==> config.mk <==
export PLATFORM = ihp-sg13g2
export DESIGN_NAME = boot_rom_arbiter
export DESIGN_NICKNAME = d
export VERILOG_FILES = /design/src/rtl/boot_rom_pkg.sv /design/src/rtl/boot_rom_arbiter_rr_arb2.sv /design/src/rtl/boot_rom_arbiter.sv
export SDC_FILE = /design/constraint.sdc
export NUM_CORES = 1
export LEC_CHECK = 0
export CORE_MARGIN = 25
export CORE_UTILIZATION = 63
export CTS_BUF_LIST = sg13g2_buf_8
export DETAILED_ROUTE_END_ITERATION = 8
export DONT_BUFFER_PORTS = 1
export PLACE_DENSITY_LB_ADDON = 0.08
export SYNTH_ARGS = -nofsm -noshare
export SYNTH_HDL_FRONTEND = slang
export SYNTH_SLANG_ARGS = --single-unit
==> constraint.sdc <==
create_clock -name CLK -period 2.5 [get_ports CLK]
set_input_delay 0.125 -clock CLK [delete_from_list [all_inputs] [get_ports CLK]]
set_output_delay 0.125 -clock CLK [all_outputs]
set_load 0.01 [all_outputs]
==> src/rtl/boot_rom_pkg.sv <==
// Shared constants and request bundle for the boot ROM arbiter.
// Window base, ROM depth and word-address width live here.
package boot_rom_pkg;

   localparam logic [31:0] BOOT_ROM_BASE  = 32'h0000_8000;
   localparam int          BOOT_ROM_DEPTH = 548;
   localparam int          BOOT_ROM_AW    = 10;

   typedef struct packed {
      logic        req;
      logic [31:0] addr;
   } rom_req_t;

endpackage

==> src/rtl/boot_rom_arbiter_rr_arb2.sv <==
// Two-way round-robin arbiter.
// Lone requester wins; under contention the pointer picks the winner.
module rr_arb2 (
   input  logic       CLK,
   input  logic       RST,
   input  logic [1:0] req,
   output logic [1:0] gnt
);

   logic rr_ptr;

   // Combinational grant; nothing is granted while in reset.
   always_comb begin
      gnt = 2'b00;
      if (!RST) begin
         priority case (1'b1)
            req[0] && req[1]: gnt = rr_ptr ? 2'b10 : 2'b01;
            req[0]:           gnt = 2'b01;
            req[1]:           gnt = 2'b10;
            default:          gnt = 2'b00;
         endcase
      end
   end

   // After a grant, favour the master that was not granted.
   always_ff @(posedge CLK) begin
      if (RST) begin
         rr_ptr <= 1'b0;
      end else if (gnt[0]) begin
         rr_ptr <= 1'b1;
      end else if (gnt[1]) begin
         rr_ptr <= 1'b0;
      end
   end

endmodule

==> src/rtl/boot_rom_arbiter.sv <==
// Two-master arbiter in front of the single-port boot ROM.
// Decodes the ROM window, drives csn/address, returns data next cycle.
module boot_rom_arbiter
   import boot_rom_pkg::*;
#(
   parameter logic [31:0] BASE_ADDR = BOOT_ROM_BASE,
   parameter int          ROM_DEPTH = BOOT_ROM_DEPTH,
   parameter int          ROM_AW    = BOOT_ROM_AW
) (
   input  logic              CLK,
   input  logic              RST,
   input  logic              m0_req_i,
   input  logic [31:0]       m0_addr_i,
   output logic              m0_gnt_o,
   output logic              m0_rvalid_o,
   output logic [31:0]       m0_rdata_o,
   output logic              m0_err_o,
   input  logic              m1_req_i,
   input  logic [31:0]       m1_addr_i,
   output logic              m1_gnt_o,
   output logic              m1_rvalid_o,
   output logic [31:0]       m1_rdata_o,
   output logic              m1_err_o,
   output logic              rom_csn_o,
   output logic [ROM_AW-1:0] rom_addr_o,
   input  logic [31:0]       rom_rdata_i
);

   localparam logic [ROM_AW:0] DEPTH_W = (ROM_AW+1)'(ROM_DEPTH);

   rom_req_t          mreq [2];
   logic [1:0]        req;
   logic [1:0]        gnt;
   logic [1:0]        hit;
   logic [ROM_AW-1:0] idx  [2];

   logic              any_gnt;
   logic              sel_id;
   logic              sel_hit;
   logic [ROM_AW-1:0] sel_idx;
   logic [ROM_AW-1:0] addr_q;

   logic              resp_valid;
   logic              resp_id;
   logic              resp_err;
   logic              rsp_live;

   // Bundle the master ports so decode can loop over them.
   always_comb begin
      mreq[0] = '{req: m0_req_i, addr: m0_addr_i};
      mreq[1] = '{req: m1_req_i, addr: m1_addr_i};
   end

   // Window compare on the upper bits plus a depth check on the word index.
   always_comb begin
      for (int i = 0; i < 2; i++) begin
         req[i] = mreq[i].req;
         idx[i] = mreq[i].addr[ROM_AW+1:2];
         hit[i] = (mreq[i].addr[31:12] == BASE_ADDR[31:12])
               && ({1'b0, idx[i]} < DEPTH_W);
      end
   end

   rr_arb2 u_arb (
      .CLK (CLK),
      .RST (RST),
      .req (req),
      .gnt (gnt)
   );

   assign any_gnt    = |gnt;
   assign sel_id     = gnt[1];
   assign sel_hit    = hit[sel_id];
   assign sel_idx    = idx[sel_id];

   assign m0_gnt_o   = gnt[0];
   assign m1_gnt_o   = gnt[1];

   // Only a granted hit touches the ROM; otherwise the address holds.
   assign rom_csn_o  = ~(any_gnt & sel_hit);
   assign rom_addr_o = rom_csn_o ? addr_q : sel_idx;

   // Capture the grant for the one-cycle response and remember the address.
   always_ff @(posedge CLK) begin
      if (RST) begin
         addr_q     <= '0;
         resp_valid <= 1'b0;
         resp_id    <= 1'b0;
         resp_err   <= 1'b0;
      end else begin
         resp_valid <= any_gnt;
         resp_id    <= sel_id;
         resp_err   <= ~sel_hit;
         if (!rom_csn_o) begin
            addr_q <= sel_idx;
         end
      end
   end

   // A response in flight when reset arrives is dropped.
   assign rsp_live    = resp_valid & ~RST;

   assign m0_rvalid_o = rsp_live & ~resp_id;
   assign m1_rvalid_o = rsp_live & resp_id;
   assign m0_err_o    = m0_rvalid_o & resp_err;
   assign m1_err_o    = m1_rvalid_o & resp_err;
   assign m0_rdata_o  = (m0_rvalid_o & ~resp_err) ? rom_rdata_i : '0;
   assign m1_rdata_o  = (m1_rvalid_o & ~resp_err) ? rom_rdata_i : '0;

endmodule

# ---- Yosys cells after proc, flatten, opt, wreduce, memory -nomap -nowiden
# Index checks and enable logic that the tools add are counted.
dict set report word_totals {
  register_bits 14
  in_bits 100
  out_inout_bits 81
  wordCells 45
}
dict set report classes {
  order_cmp 4
  eq_ne 2
  muxes 15
  bitwise_logic 14
  reduce_logical 5
}
# op count
set op_table {}
lappend op_table {{$mux 32} 2}
lappend op_table {{$eq 20x4->1 const B} 2}
lappend op_table {{$mux 10} 4}
lappend op_table {{$lt 10x10->1 const B} 2}
lappend op_table {{$mux 2} 5}
lappend op_table {{$and 1x1->1} 8}
lappend op_table {{$not 1->1} 5}
lappend op_table {{$mux 1} 4}
lappend op_table {{$logic_and 1x1->1} 3}
lappend op_table {{$ge 2x2->1 const B} 1}
lappend op_table {{$lt 1x2->1 const B} 1}
lappend op_table {{$not 1->2} 1}
lappend op_table {{$reduce_bool 2->1} 1}
lappend op_table {{$reduce_or 2->1} 1}

# ---- Depth between registers and ports, before layout
# Gate-level depths: netlist (run 1).
dict set report depth {
  ltp_word 9
  mapped_depth 6
  ltp_nobuf 5
}

# ---- By module
# From an unflattened synthesis (run 1), not the netlist that was laid out.
dict set report unflattened {
  cells_unflattened 190
  hier_area_um2 2358.3
}
# module n_inst cells_each area_per_inst_um2 seq_area_each_um2
set by_module_without_submodules {}
lappend by_module_without_submodules {boot_rom_arbiter 1 181 2234.9 636.9}
lappend by_module_without_submodules {rr_arb2 1 9 123.4 49.0}

# ---- Least setup slack after synthesis (run 1)
# No wires, ideal clock.
dict set report synth_path {
  path_type {input to output}
  startpoint {input port m0_addr_i[26]}
  endpoint {output port rom_addr_o[9]}
  arrival_ps 1053
  required_ps 2375
  path_slack_ps 1322
  path_stages 6
  n_path_buf 1
  path_cell_list {nor4_2 > and2_1 > nand4_1 > o21ai_1 > buf_8 > mux2_1}
}
dict set report synth_between {
  elab_chain_cells 6
}
# element line
set synth_rtl {}
lappend synth_rtl {{from (decl)} boot_rom_arbiter.sv:13} ;# input logic [31:0] m0_addr_i,
lappend synth_rtl {{$eq 20x4->1} boot_rom_arbiter.sv:59} ;# hit[i] = (mreq[i].addr[31:12] == BASE_ADDR[31:12])
lappend synth_rtl {{$logic_and 1x1->1} boot_rom_arbiter.sv:60} ;# && ({1'b0, idx[i]} < DEPTH_W);
lappend synth_rtl {{$mux 1 (not written as such) (2 in series)} boot_rom_arbiter.sv:73} ;# assign sel_hit = hit[sel_id];
lappend synth_rtl {{$and 1x1->1} boot_rom_arbiter.sv:80} ;# assign rom_csn_o = ~(any_gnt & sel_hit);
lappend synth_rtl {{$mux 10} -}
lappend synth_rtl {{to (decl)} boot_rom_arbiter.sv:25} ;# output logic [ROM_AW-1:0] rom_addr_o,
# Every way passes these cells. The select of a mux whose other input is x is not followed.

# ---- Worst setup path in the final report (run 1)
dict set report layout_path {
  startpoint {register resp_valid}
  endpoint {output port m0_rdata_o[20]}
}
dict set report layout_between {
  elab_chain_cells 4
}
# element line
set layout_rtl {}
lappend layout_rtl {{from (decl)} boot_rom_arbiter.sv:43} ;# logic resp_valid;
lappend layout_rtl {{from (signal assigned)} boot_rom_arbiter.sv:91} ;# resp_valid <= any_gnt;
lappend layout_rtl {{$and 1x1->1} boot_rom_arbiter.sv:101} ;# assign rsp_live = resp_valid & ~RST;
lappend layout_rtl {{$and 1x1->1} boot_rom_arbiter.sv:103} ;# assign m0_rvalid_o = rsp_live & ~resp_id;
lappend layout_rtl {{via m0_rvalid_o} boot_rom_arbiter.sv:15} ;# output logic m0_rvalid_o,
lappend layout_rtl {{$and 1x1->1} boot_rom_arbiter.sv:107} ;# assign m0_rdata_o = (m0_rvalid_o & ~resp_err) ? rom_rdata_i : '0;
lappend layout_rtl {{$mux 32} boot_rom_arbiter.sv:107}
lappend layout_rtl {{to (decl)} boot_rom_arbiter.sv:16} ;# output logic [31:0] m0_rdata_o,
# The timed path passes the listed nets, and every way through them passes these cells.

==> results of run 1 <==
## layout make-up
cell class | instances | area share (%)
Multi-Input combinational cell | 152 | 64.26
Sequential cell | 14 | 25.07
Tie cell | 14 | 3.714
Clock buffer | 3 | 2.586
Inverter | 6 | 1.194
Timing Repair Buffer | 12 | 3.183
## per-stage QoR
stage	cells	hold WS (ns)	instance area, um^2	setup WS (ns)
6_report	201	0.07504	2736	0.8097
5_1_grt	201	0.08240	2736	0.7061
4_1_cts	201	0.07589	2736	0.8223
3_5_place_dp	198	0.2132	2665	0.9748
3_3_place_gp	198	0.2062	2665	1.021
2_1_floorplan	196	0.1894	2684	1.322
## power groups by stage
stage | sequential [mW] | clock [mW] | combinational (mW)
global route | 0.308 | 0.148 | 0.0557
floorplan | 0.310 | 0 | 0.0425
CTS | 0.308 | 0.142 | 0.0505
finish | 0.308 | 0.138 | 0.0509
global placement | 0.310 | 0 | 0.0487
detailed placement | 0.310 | 0 | 0.0503
## critical path, stage by stage, from the launching register on
cell,delay (ns)
dfrbpq_1,0.17
nor2b_1,0.11
nor2b_1,0.23
nor2b_1,0.27
buf_1,0.17
buf_1,0.17
buf_1,0.18
and2_1,0.16
## per-layer routing
layer	track usage (%)	vias up	part of all wire, %
Metal4	0	0	1.4
Metal5	0	-	0
Metal1	-	637	-
Metal3	14.07	34	50
Metal2	21.37	637	49
## sequential cells by signal, indices dropped and copies added, names as in the netlist
signal	cells
u_arb.rr_ptr	1
resp_err	1
resp_valid	1
resp_id	1
addr_q	10
## path summary, 6_finish.rpt
check	startpoint	end	slack, ns	depth (start not counted)
hold reg to reg	u_arb.rr_ptr$_SDFFE_PP0P_	u_arb.rr_ptr$_SDFFE_PP0P_	0.35	2
setup reg to reg	u_arb.rr_ptr$_SDFFE_PP0P_	addr_q[8]$_SDFF_PP0_	1.04	6
setup / recovery	resp_valid$_SDFF_PP0_	m0_rdata_o[20]	0.81	7
hold / removal	RST	resp_valid$_SDFF_PP0_	0.08	1
## cell usage in the layout, fill, tap and decap left out
cell	Yosys	final
nand4_1	2	2
mux2_1	29	29
nor2_1	3	3
nor4_2	5	5
nand2_2	1	1
and3_1	1	1
a22oi_1	2	2
tiehi	1	14
nand2_1	1	1
mux2_2	1	1
buf_1	8	12
and2_1	77	77
nor2b_2	1	1
dfrbpq_1	14	14
inv_1	6	6
buf_8	2	3
nor4_1	4	4
or3_1	4	4
o21ai_1	2	2
a21oi_1	1	1
nand2b_2	1	1
and4_1	1	1
nor2b_1	15	15
nand2b_1	1	1
## kinds of logic (layout without fill, tap and decap cells)
group	Yosys count	in the layout	synth area share (%)
and+or+nand+nor	117	117	44.92
muxes	30	30	21.09
buffers and inverters	16	21	5.326
DFF	14	14	26.49
AOI/OAI and AO/OA	5	5	1.889
other	1	14	0.2803
==> metrics.txt, run 1 <==
clock network power share=27.8%; LEAKAGE=85.94 nW; area leader, netlist=and2_1; RSZ-0062 raised after global routing=false; crit path DAT=1.57 ns; # rows=16; Syn Std Cell Area=0.002589 mm^2; most frequent cells after synthesis=77 x and2_1, 29 x mux2_1, 15 x nor2b_1, 14 x dfrbpq_1, 8 x buf_1; fin. max-slew vios=0; Final Setup Violations=0; synthesized flop and latch total=14; # DRC=0; cell with the most instances after synthesis=and2_1; Power Total=0.4970 mW; Synth cell types=24; relative slew slack=87.18%; n_taps=0; Gate Count Post-Synth=183; Filler cells=163; Post-Syn Area per Cell=14.15 um^2; register area=685.8 um^2; Final Routed Wirelength=8882 um; worst clock skew=0.0007747 ns; status=completed; Crit Path Class=reg -> out; Comb pwr share=10.2%; switching power=0.07894 mW; Tmin final=1.690 ns; routed len/inst=44.19 um; crit-path max FO=8; final hold vios=0; Startpoint Class=flop; sequential area share after synthesis=26.49%; Multi-input gate area=0.001758 mm^2; fin crit share=67.61%; fin util=71.40%; CTS tree=done; share of cells above drive strength 1=5.970%; clock transition at the registers of the reported paths=0.03 ns; Flop pwr share=61.9%; CTS max path bufs=2; diodes inserted=0; drt pass-1 iters=4; initial antenna violation count=0; DRT iter0 DRCs=79; Critical Path End Type=output pin; Area contributors post-synth=and2_1 27%, dfrbpq_1 26%, mux2_1 20%; clk root buf=buf_8; CTS sink count=14; first-pass GRT wire length=11550 um; DRT antenna net count=0; post-DP HPWL=8206 um; Yosys top cell area share=26.98%; synth warn=1; post-CTS sizing=0; P per Cell Area=181.6 mW/mm^2; ys flop type=dfrbpq_1; DIE AREA=0.01302 mm^2; max-fanout violation count=0; Worst IR Drop VDD=0.001334 V; H-tree depth=1; Worst EP required=2.38 ns; core area=0.003832 mm^2; total CTS buffers=3; Die X=114.1 um; routed vias=1308; sw frac=15.89%; Syn-to-layout area delta=5.676%; fmax=591.6 MHz; Setup TNS Final=0 ns; GRT overflow=0; vias in the first global route=1257; All-Layer GR Usage=8.656%; hold_buf cts=0; Int Pwr=0.4179 mW; Initial Util=67.57%; wire length on Metal2=4318 um; io pins=181; maxcap violations=0; fin nets=303; Die H=114.1 um; Metal3 wire length=4441 um; Worst-Skew Late Latency=0.13 ns; drt via density=6.507; PortBufs=0; largest net degree at the start of global routing=16; Hold WC Path Type=in -> reg; Setup Fix Bufs, Post-CTS=0; global placer's final weighted congestion=0.7765; worst slew pin tran=0.3214 ns; WL Metal4=121 um
Note: power is estimated with default switching activity, not from simulation.
==> run 2: changes to the inputs <==
==> constraint.sdc (replaced) <==
create_clock -name CLK -period 1.7 [get_ports CLK]
set_input_delay 0.085 -clock CLK [delete_from_list [all_inputs] [get_ports CLK]]
set_output_delay 0.085 -clock CLK [all_outputs]
set_load 0.01 [all_outputs]
==> run 2 against run 1 <==
- total power grew 47%
- critical endpoint unchanged
- worst hold slack lost 0.039 ns
- clock power increased by 46%
- largest cell class unchanged
- non-clock buffer count up 1
- sequential power is 47% higher
- critical path depth is 1 lower
- highest routed layer unchanged
- largest power group unchanged
==> metrics.txt, run 2 (same netlist as run 1, synthesis figures left out) <==
Syn-to-layout area delta=6.027% (was 5.676%); io pins=181 (unchanged); slowest CP cell=nor2b_1 (unchanged); worst slew pin tran=0.2377 ns (was 0.3214 ns); global placer's final weighted congestion=0.7759 (was 0.7765); Int Pwr=0.6145 mW (was 0.4179 mW); Setup TNS Final=0 ns (unchanged); Critical Path End Type=output pin (unchanged); post-DP HPWL=8367 um (was 8206 um); Worst IR Drop VDD=0.001605 V (was 0.001334 V); CP Cell Sequence=nor2b_1 > nor2b_1 > nor2b_1 > buf_1 > buf_1 > and2_1 (was nor2b_1 > nor2b_1 > nor2b_1 > buf_1 > buf_1 > buf_1 > and2_1); crit-path max FO=8 (unchanged); Comb pwr share=10.3% (was 10.2%); share of cells above drive strength 1=6.436% (was 5.970%); Worst EP required=1.62 ns (was 2.38 ns); DIE AREA=0.01302 mm^2 (unchanged); status=completed (unchanged); maxcap violations=0 (unchanged); Area after DPL=0.002674 mm^2 (was 0.002665 mm^2); largest net degree at the start of global routing=16 (unchanged); clock transition at the registers of the reported paths=0.03 ns (about the same); DRT antenna net count=0 (unchanged); Flop pwr share=62.1% (was 61.9%); max incr delay on CP=0.26 ns (was 0.27 ns); fmax=659.2 MHz; Initial Util=67.57% (unchanged); register with the most flip-flops=addr_q (unchanged); Post-Layout Cell Count=202 (was 201); Die X=114.1 um (unchanged); Setup Fix Bufs, Post-CTS=0 (unchanged); Tmin final=1.517 ns; Crit Path Class=reg -> out (unchanged); # DRC=0 (unchanged); clk root buf=buf_8 (unchanged); CP most frequent cell=nor2b_1; CTS tree=done (unchanged); placed cell count=199 (was 198); P per Cell Area=265.3 mW/mm^2 (was 181.6 mW/mm^2); sw frac=15.60% (was 15.89%); routed vias=1286 (was 1308); initial antenna violation count=0 (unchanged); first-pass GRT wire length=11690 um (was 11550 um); fin nets=304 (was 303); DRT iter0 DRCs=75 (was 79); diodes inserted=0 (unchanged); max-fanout violation count=0 (unchanged); post-CTS sizing=0 (unchanged); Filler cells=167 (was 163); GRT overflow=0 (unchanged); Hold WC Path Type=in -> reg (unchanged); drt pass-1 iters=4 (unchanged); Startpoint Class=flop (unchanged); switching power=0.1136 mW (was 0.07894 mW); core area=0.003832 mm^2 (unchanged); Largest register FFs=10 (unchanged); fin crit share=89.23%; vias in the first global route=1252 (was 1257); fin. max-slew vios=0 (unchanged); CTS max path bufs=2 (unchanged); most frequent cells in the layout=77 x and2_1, 29 x mux2_1, 15 x nor2b_1 (unchanged); crit path DAT=1.43 ns (was 1.57 ns); CTS sink count=14 (unchanged); H-tree depth=1 (unchanged); total CTS buffers=3 (unchanged); final std cell area, no fill=0.002745 mm^2 (was 0.002736 mm^2); LEAKAGE=84.56 nW (was 85.94 nW); Die H=114.1 um (unchanged); routed len/inst=44.37 um (was 44.19 um); Final Setup Violations=0 (unchanged); n_taps=0 (unchanged); # rows=16 (unchanged); hold_buf cts=0 (unchanged); final hold vios=0 (unchanged); commonest non-fill, non-tap cell in the layout=and2_1 (unchanged); Final Routed Wirelength=8962 um (was 8882 um); worst clock skew=0.0003644 ns (was 0.0007747 ns); All-Layer GR Usage=8.721% (was 8.656%); RSZ-0062 raised after global routing=false (unchanged); Worst-Skew Late Latency=0.12 ns (was 0.13 ns); PortBufs=0 (unchanged); relative slew slack=90.52% (was 87.18%); drt via density=6.366 (was 6.507); clock network power share=27.6% (was 27.8%)
[run 2: changes by cell type in the layout (fill, tap and decap cells not counted)]
cell and delta:
buf_2 +1
[run 2: through the flow]
step / hold WS, ns / utilization [%] / setup WS [ns] / power (mW)
after global placement: 0.1653 / 69.79 / 0.4003 / 0.5279
after global routing: 0.04328 / 71.64 / 0.06824 / 0.7506
after detailed placement: 0.1751 / 69.79 / 0.3312 / 0.5311
after floorplan: 0.1494 / - / 0.5868 / 0.5184
final: 0.03641 / 71.64 / 0.1831 / 0.7283
after CTS: 0.03999 / 71.64 / 0.1812 / 0.7319
[run 2: worst max-delay path: cells and delay by family, from the launching register on]
kind                   cells  cell delay, ns
DFF                        1            0.17
buffers and inverters      2            0.38
and+or+nand+nor            4            0.75
[run 2: per-layer routing]
layer	track usage (%)	part of all wire (%)	vias up	wire length, um
Metal1	-	-	640	-
Metal2	21.89	48	603	4310
Metal3	13.90	49	43	4401
Metal4	0	2.8	0	249
Metal5	0	0	-	0
[run 2: final timing paths]
kind | start | end | slack [ns] | depth (start not counted)
worst min-delay path | RST | resp_valid$_SDFF_PP0_ | 0.04 | 1
worst max register to register | u_arb.rr_ptr$_SDFFE_PP0P_ | addr_q[8]$_SDFF_PP0_ | 0.36 | 7
worst max-delay path | resp_valid$_SDFF_PP0_ | m0_rdata_o[20] | 0.18 | 6
worst min register to register | u_arb.rr_ptr$_SDFFE_PP0P_ | u_arb.rr_ptr$_SDFFE_PP0P_ | 0.33 | 2
[run 2: layout make-up]
type | instances | area, um^2 | share of cell area, %
multi-input combinational | 152 | 1758 | 64.04
sequential | 14 | 685.8 | 24.98
tie | 14 | 101.6 | 3.701
timing repair buffer | 13 | 96.16 | 3.503
clock buffer | 3 | 70.76 | 2.578
inverter | 6 | 32.66 | 1.190
[run 2: power groups by stage]
stage          combinational, mW  sequential [mW]  clock (mW)
4_1_cts                   0.0748            0.452       0.205
6_report                  0.0749            0.452       0.201
3_5_place_dp              0.0746            0.457           0
5_1_grt                   0.0822            0.452       0.216
2_1_floorplan             0.0625            0.456           0
3_3_place_gp              0.0716            0.456           0
==> run 3: changes to the inputs <==
--- a/config.mk
+++ b/config.mk
@@ -7,7 +7,6 @@
 export LEC_CHECK = 0
 export CORE_MARGIN = 25
 export CORE_UTILIZATION = 63
-export CTS_BUF_LIST = sg13g2_buf_8
 export DETAILED_ROUTE_END_ITERATION = 8
 export DONT_BUFFER_PORTS = 1
 export PLACE_DENSITY_LB_ADDON = 0.08
==> constraint.sdc (replaced) <==
create_clock -name CLK -period 1.7 [get_ports CLK]
set_input_delay 0.085 -clock CLK [delete_from_list [all_inputs] [get_ports CLK]]
set_output_delay 0.085 -clock CLK [all_outputs]
set_load 0.1 [all_outputs]
==> run 3 against run 2 <==
- synthesized area stayed put
- synthesized cell count did not move
- the flow now stops in detailed placement (3_5_place_dp)
==> metrics.txt, run 3 <==
status=aborted with a tool error (was completed); Halt Stage=detailed placement (3_5_place_dp); stop err=[ERROR DPL-0038] Utilization greater than 100%, impossible to legalize; io pins=181 (unchanged); synth warn=1 (unchanged); Synth cell types=24 (unchanged); synthesized flop and latch total=14 (unchanged); PortBufs=0 (unchanged); Syn Std Cell Area=0.002589 mm^2 (unchanged); Initial Util=67.57% (unchanged); Gate Count Post-Synth=183 (unchanged); global placer's final weighted congestion=0.7332 (was 0.7759); sequential area share after synthesis=26.49% (unchanged); cell with the most instances after synthesis=and2_1 (unchanged); # rows=16 (unchanged); Post-Syn Area per Cell=14.15 um^2 (unchanged); Area contributors post-synth=and2_1 27%, dfrbpq_1 26%, mux2_1 20% (unchanged); area leader, netlist=and2_1 (unchanged); Yosys top cell area share=26.98% (unchanged); most frequent cells after synthesis=77 x and2_1, 29 x mux2_1, 15 x nor2b_1, 14 x dfrbpq_1, 8 x buf_1 (unchanged); Die H=114.1 um (unchanged); ys flop type=dfrbpq_1 (unchanged); Die X=114.1 um (unchanged)
==> run 3: logic make-up after synthesis <==
kind of cell / after synthesis / share of synthesized area, %
other cells: 1 / 0.2803
mux: 30 / 21.09
simple gates: 117 / 44.92
flops: 14 / 26.49
compound gates: 5 / 1.889
buf+inv: 16 / 5.326
==> run 3: through the flow <==
stage             hold slack (ns)  instance area, um^2  setup slack (ns)  instances
global placement           0.1646                 4050            0.2595        280
floorplan                  0.1494                 2687            0.1715        196
==> run 4: changes to the inputs <==
--- a/config.mk
+++ b/config.mk
@@ -5,11 +5,11 @@
 export SDC_FILE = /design/constraint.sdc
 export NUM_CORES = 1
 export LEC_CHECK = 0
-export CORE_MARGIN = 25
-export CORE_UTILIZATION = 63
+export CORE_AREA = 25 25 116 119
 export DETAILED_ROUTE_END_ITERATION = 8
+export DIE_AREA = 0 0 141 144
 export DONT_BUFFER_PORTS = 1
-export PLACE_DENSITY_LB_ADDON = 0.08
+export PLACE_DENSITY_LB_ADDON = 0.15
 export SYNTH_ARGS = -nofsm -noshare
 export SYNTH_HDL_FRONTEND = slang
 export SYNTH_SLANG_ARGS = --single-unit
==> run 4 against run 3 <==
- the run now ends clean
==> metrics.txt, run 4 (same netlist as run 1, synthesis figures left out) <==
CP Launch Point=u_arb.rr_ptr$_SDFFE_PP0P_; sw frac=25.30%; placed cell count=278; n_taps=0; Post-Layout Cell Count=284; CTS sink count=14; wire length on Metal2=6532 um; P per Cell Area=178.7 mW/mm^2; Power Total=0.7823 mW; reg2reg start=u_arb.rr_ptr$_SDFFE_PP0P_; Die X=141 um (was 114.1 um); LEAKAGE=292.1 nW; H-tree depth=1; Int Pwr=0.5840 mW; # rows=24 (was 16); Final Setup Violations=0; GRT overflow=0; status=completed (was aborted with a tool error); RSZ-0062 raised after global routing=false; post-CTS sizing=0; DRT iter0 DRCs=70; routed len/inst=38.88 um; Critical Path End Type=output pin; largest net degree at the start of global routing=16; Hold WS=0.03936 ns; total CTS buffers=3; fin crit share=90.90%; CTS max path bufs=2; All-Layer GR Usage=7.172%; drt pass-1 iters=4; first-pass GRT wire length=15260 um; Comb pwr share=25.7%; switching power=0.1979 mW; global placer's final weighted congestion=0.6608 (was 0.7332); Tmin final=1.545 ns; # DRC=0; Initial Util=31.63% (was 67.57%); PortBufs=0 (unchanged); Final WS setup=0.1547 ns; fin. max-slew vios=0; Hold Crit Depth=2; Worst EP required=1.62 ns; DRT antenna net count=0; final hold vios=0; maxcap violations=0; Worst R2R Path Depth=7; core area=0.008187 mm^2; register with the most flip-flops=addr_q; Worst IR Drop VDD=0.001707 V; Crit Path Class=reg -> out; DIE AREA=0.02030 mm^2; most frequent cells in the layout=77 x and2_1, 57 x buf_8, 29 x mux2_1; Hold WC Path Type=in -> reg; max-fanout violation count=0; Die H=144 um (was 114.1 um); worst slew pin tran=0.4696 ns; Startpoint Class=flop; share of cells above drive strength 1=32.39%; Flop pwr share=57.6%; fmax=647.1 MHz; Largest register FFs=10; Final Routed Wirelength=11040 um; HP Start=m1_req_i; Syn-to-layout area delta=69.03%; CTS tree=done; worst clock skew=0.001973 ns; Filler cells=458; crit path DAT=1.46 ns; initial antenna violation count=0; post-DP HPWL=10330 um; fin nets=386; relative slew slack=81.27%; commonest non-fill, non-tap cell in the layout=and2_1; Worst R2R End=addr_q[9]$_SDFF_PP0_; final std cell area, no fill=0.004376 mm^2; WL Metal4=154 um; crit-path max FO=8; clock network power share=16.7%; clk root buf=buf_4; worst hold endpoint=resp_valid$_SDFF_PP0_; Metal3 wire length=4354 um; diodes inserted=0; Worst-Skew Late Latency=0.17 ns; worst slack at placement=0.2167 ns; r2r setup slk=0.42 ns; routed vias=1579; io pins=181 (unchanged); clock transition at the registers of the reported paths=0.05 ns; drt via density=5.560; Area after DPL=0.004300 mm^2; Setup TNS Final=0 ns; fin util=53.46%; vias in the first global route=1603
run 4: power by group through the flow:
stage / sequential [mW] / combinational, mW / clock (mW)
2_1_floorplan: 0.456 / 0.144 / 0
3_3_place_gp: 0.456 / 0.198 / 0
3_5_place_dp: 0.457 / 0.200 / 0
4_1_cts: 0.450 / 0.202 / 0.137
5_1_grt: 0.450 / 0.210 / 0.151
6_report: 0.450 / 0.201 / 0.131
run 4: how the worst max path moves through the flow:
stage	to	slack, ns	depth (start not counted)
after floorplan	m0_rdata_o[10]	0.17	5
after global placement	rom_addr_o[6]	0.25	7
after detailed placement	rom_addr_o[0]	0.22	7
after CTS	rom_addr_o[0]	0.01	7
after global routing	m0_rdata_o[14]	0.007	7
final	rom_addr_o[0]	0.15	8
run 4: repair_timing:
action / CTS / global route
endpoints found under the setup margin: 0 / 9
endpoints found under the hold margin: 1 / 0
hold buffers: 1 / 0
setup buffers: 0 / 2
run 4: layout make-up:
class	instances	area, um^2	area share [%]
flip-flops and latches	14	685.8	15.67
repair buffers	95	1751	40.01
multi-input cells	152	1762	40.26
tie cells	14	101.6	2.322
inverters	6	32.66	0.7463
clock buffers	3	43.55	0.9950
run 4: worst max-delay path, cell delays in order, from the launching register on:
cell and delay [ns]:
dfrbpq_1 0.20, nand2b_2 0.13, nand2_2 0.10, nand4_1 0.14, o21ai_1 0.12, buf_2 0.12, buf_2 0.15, mux2_1 0.21
buf_8 0.12
run 4: metal layers:
layer   global-route usage (%)  vias up  share of wire, %
Metal1                       -      804                 -
Metal2                   19.78      740                59
Metal4                       0        0               1.4
Metal3                   9.933       35                39
Metal5                       0        -                 0
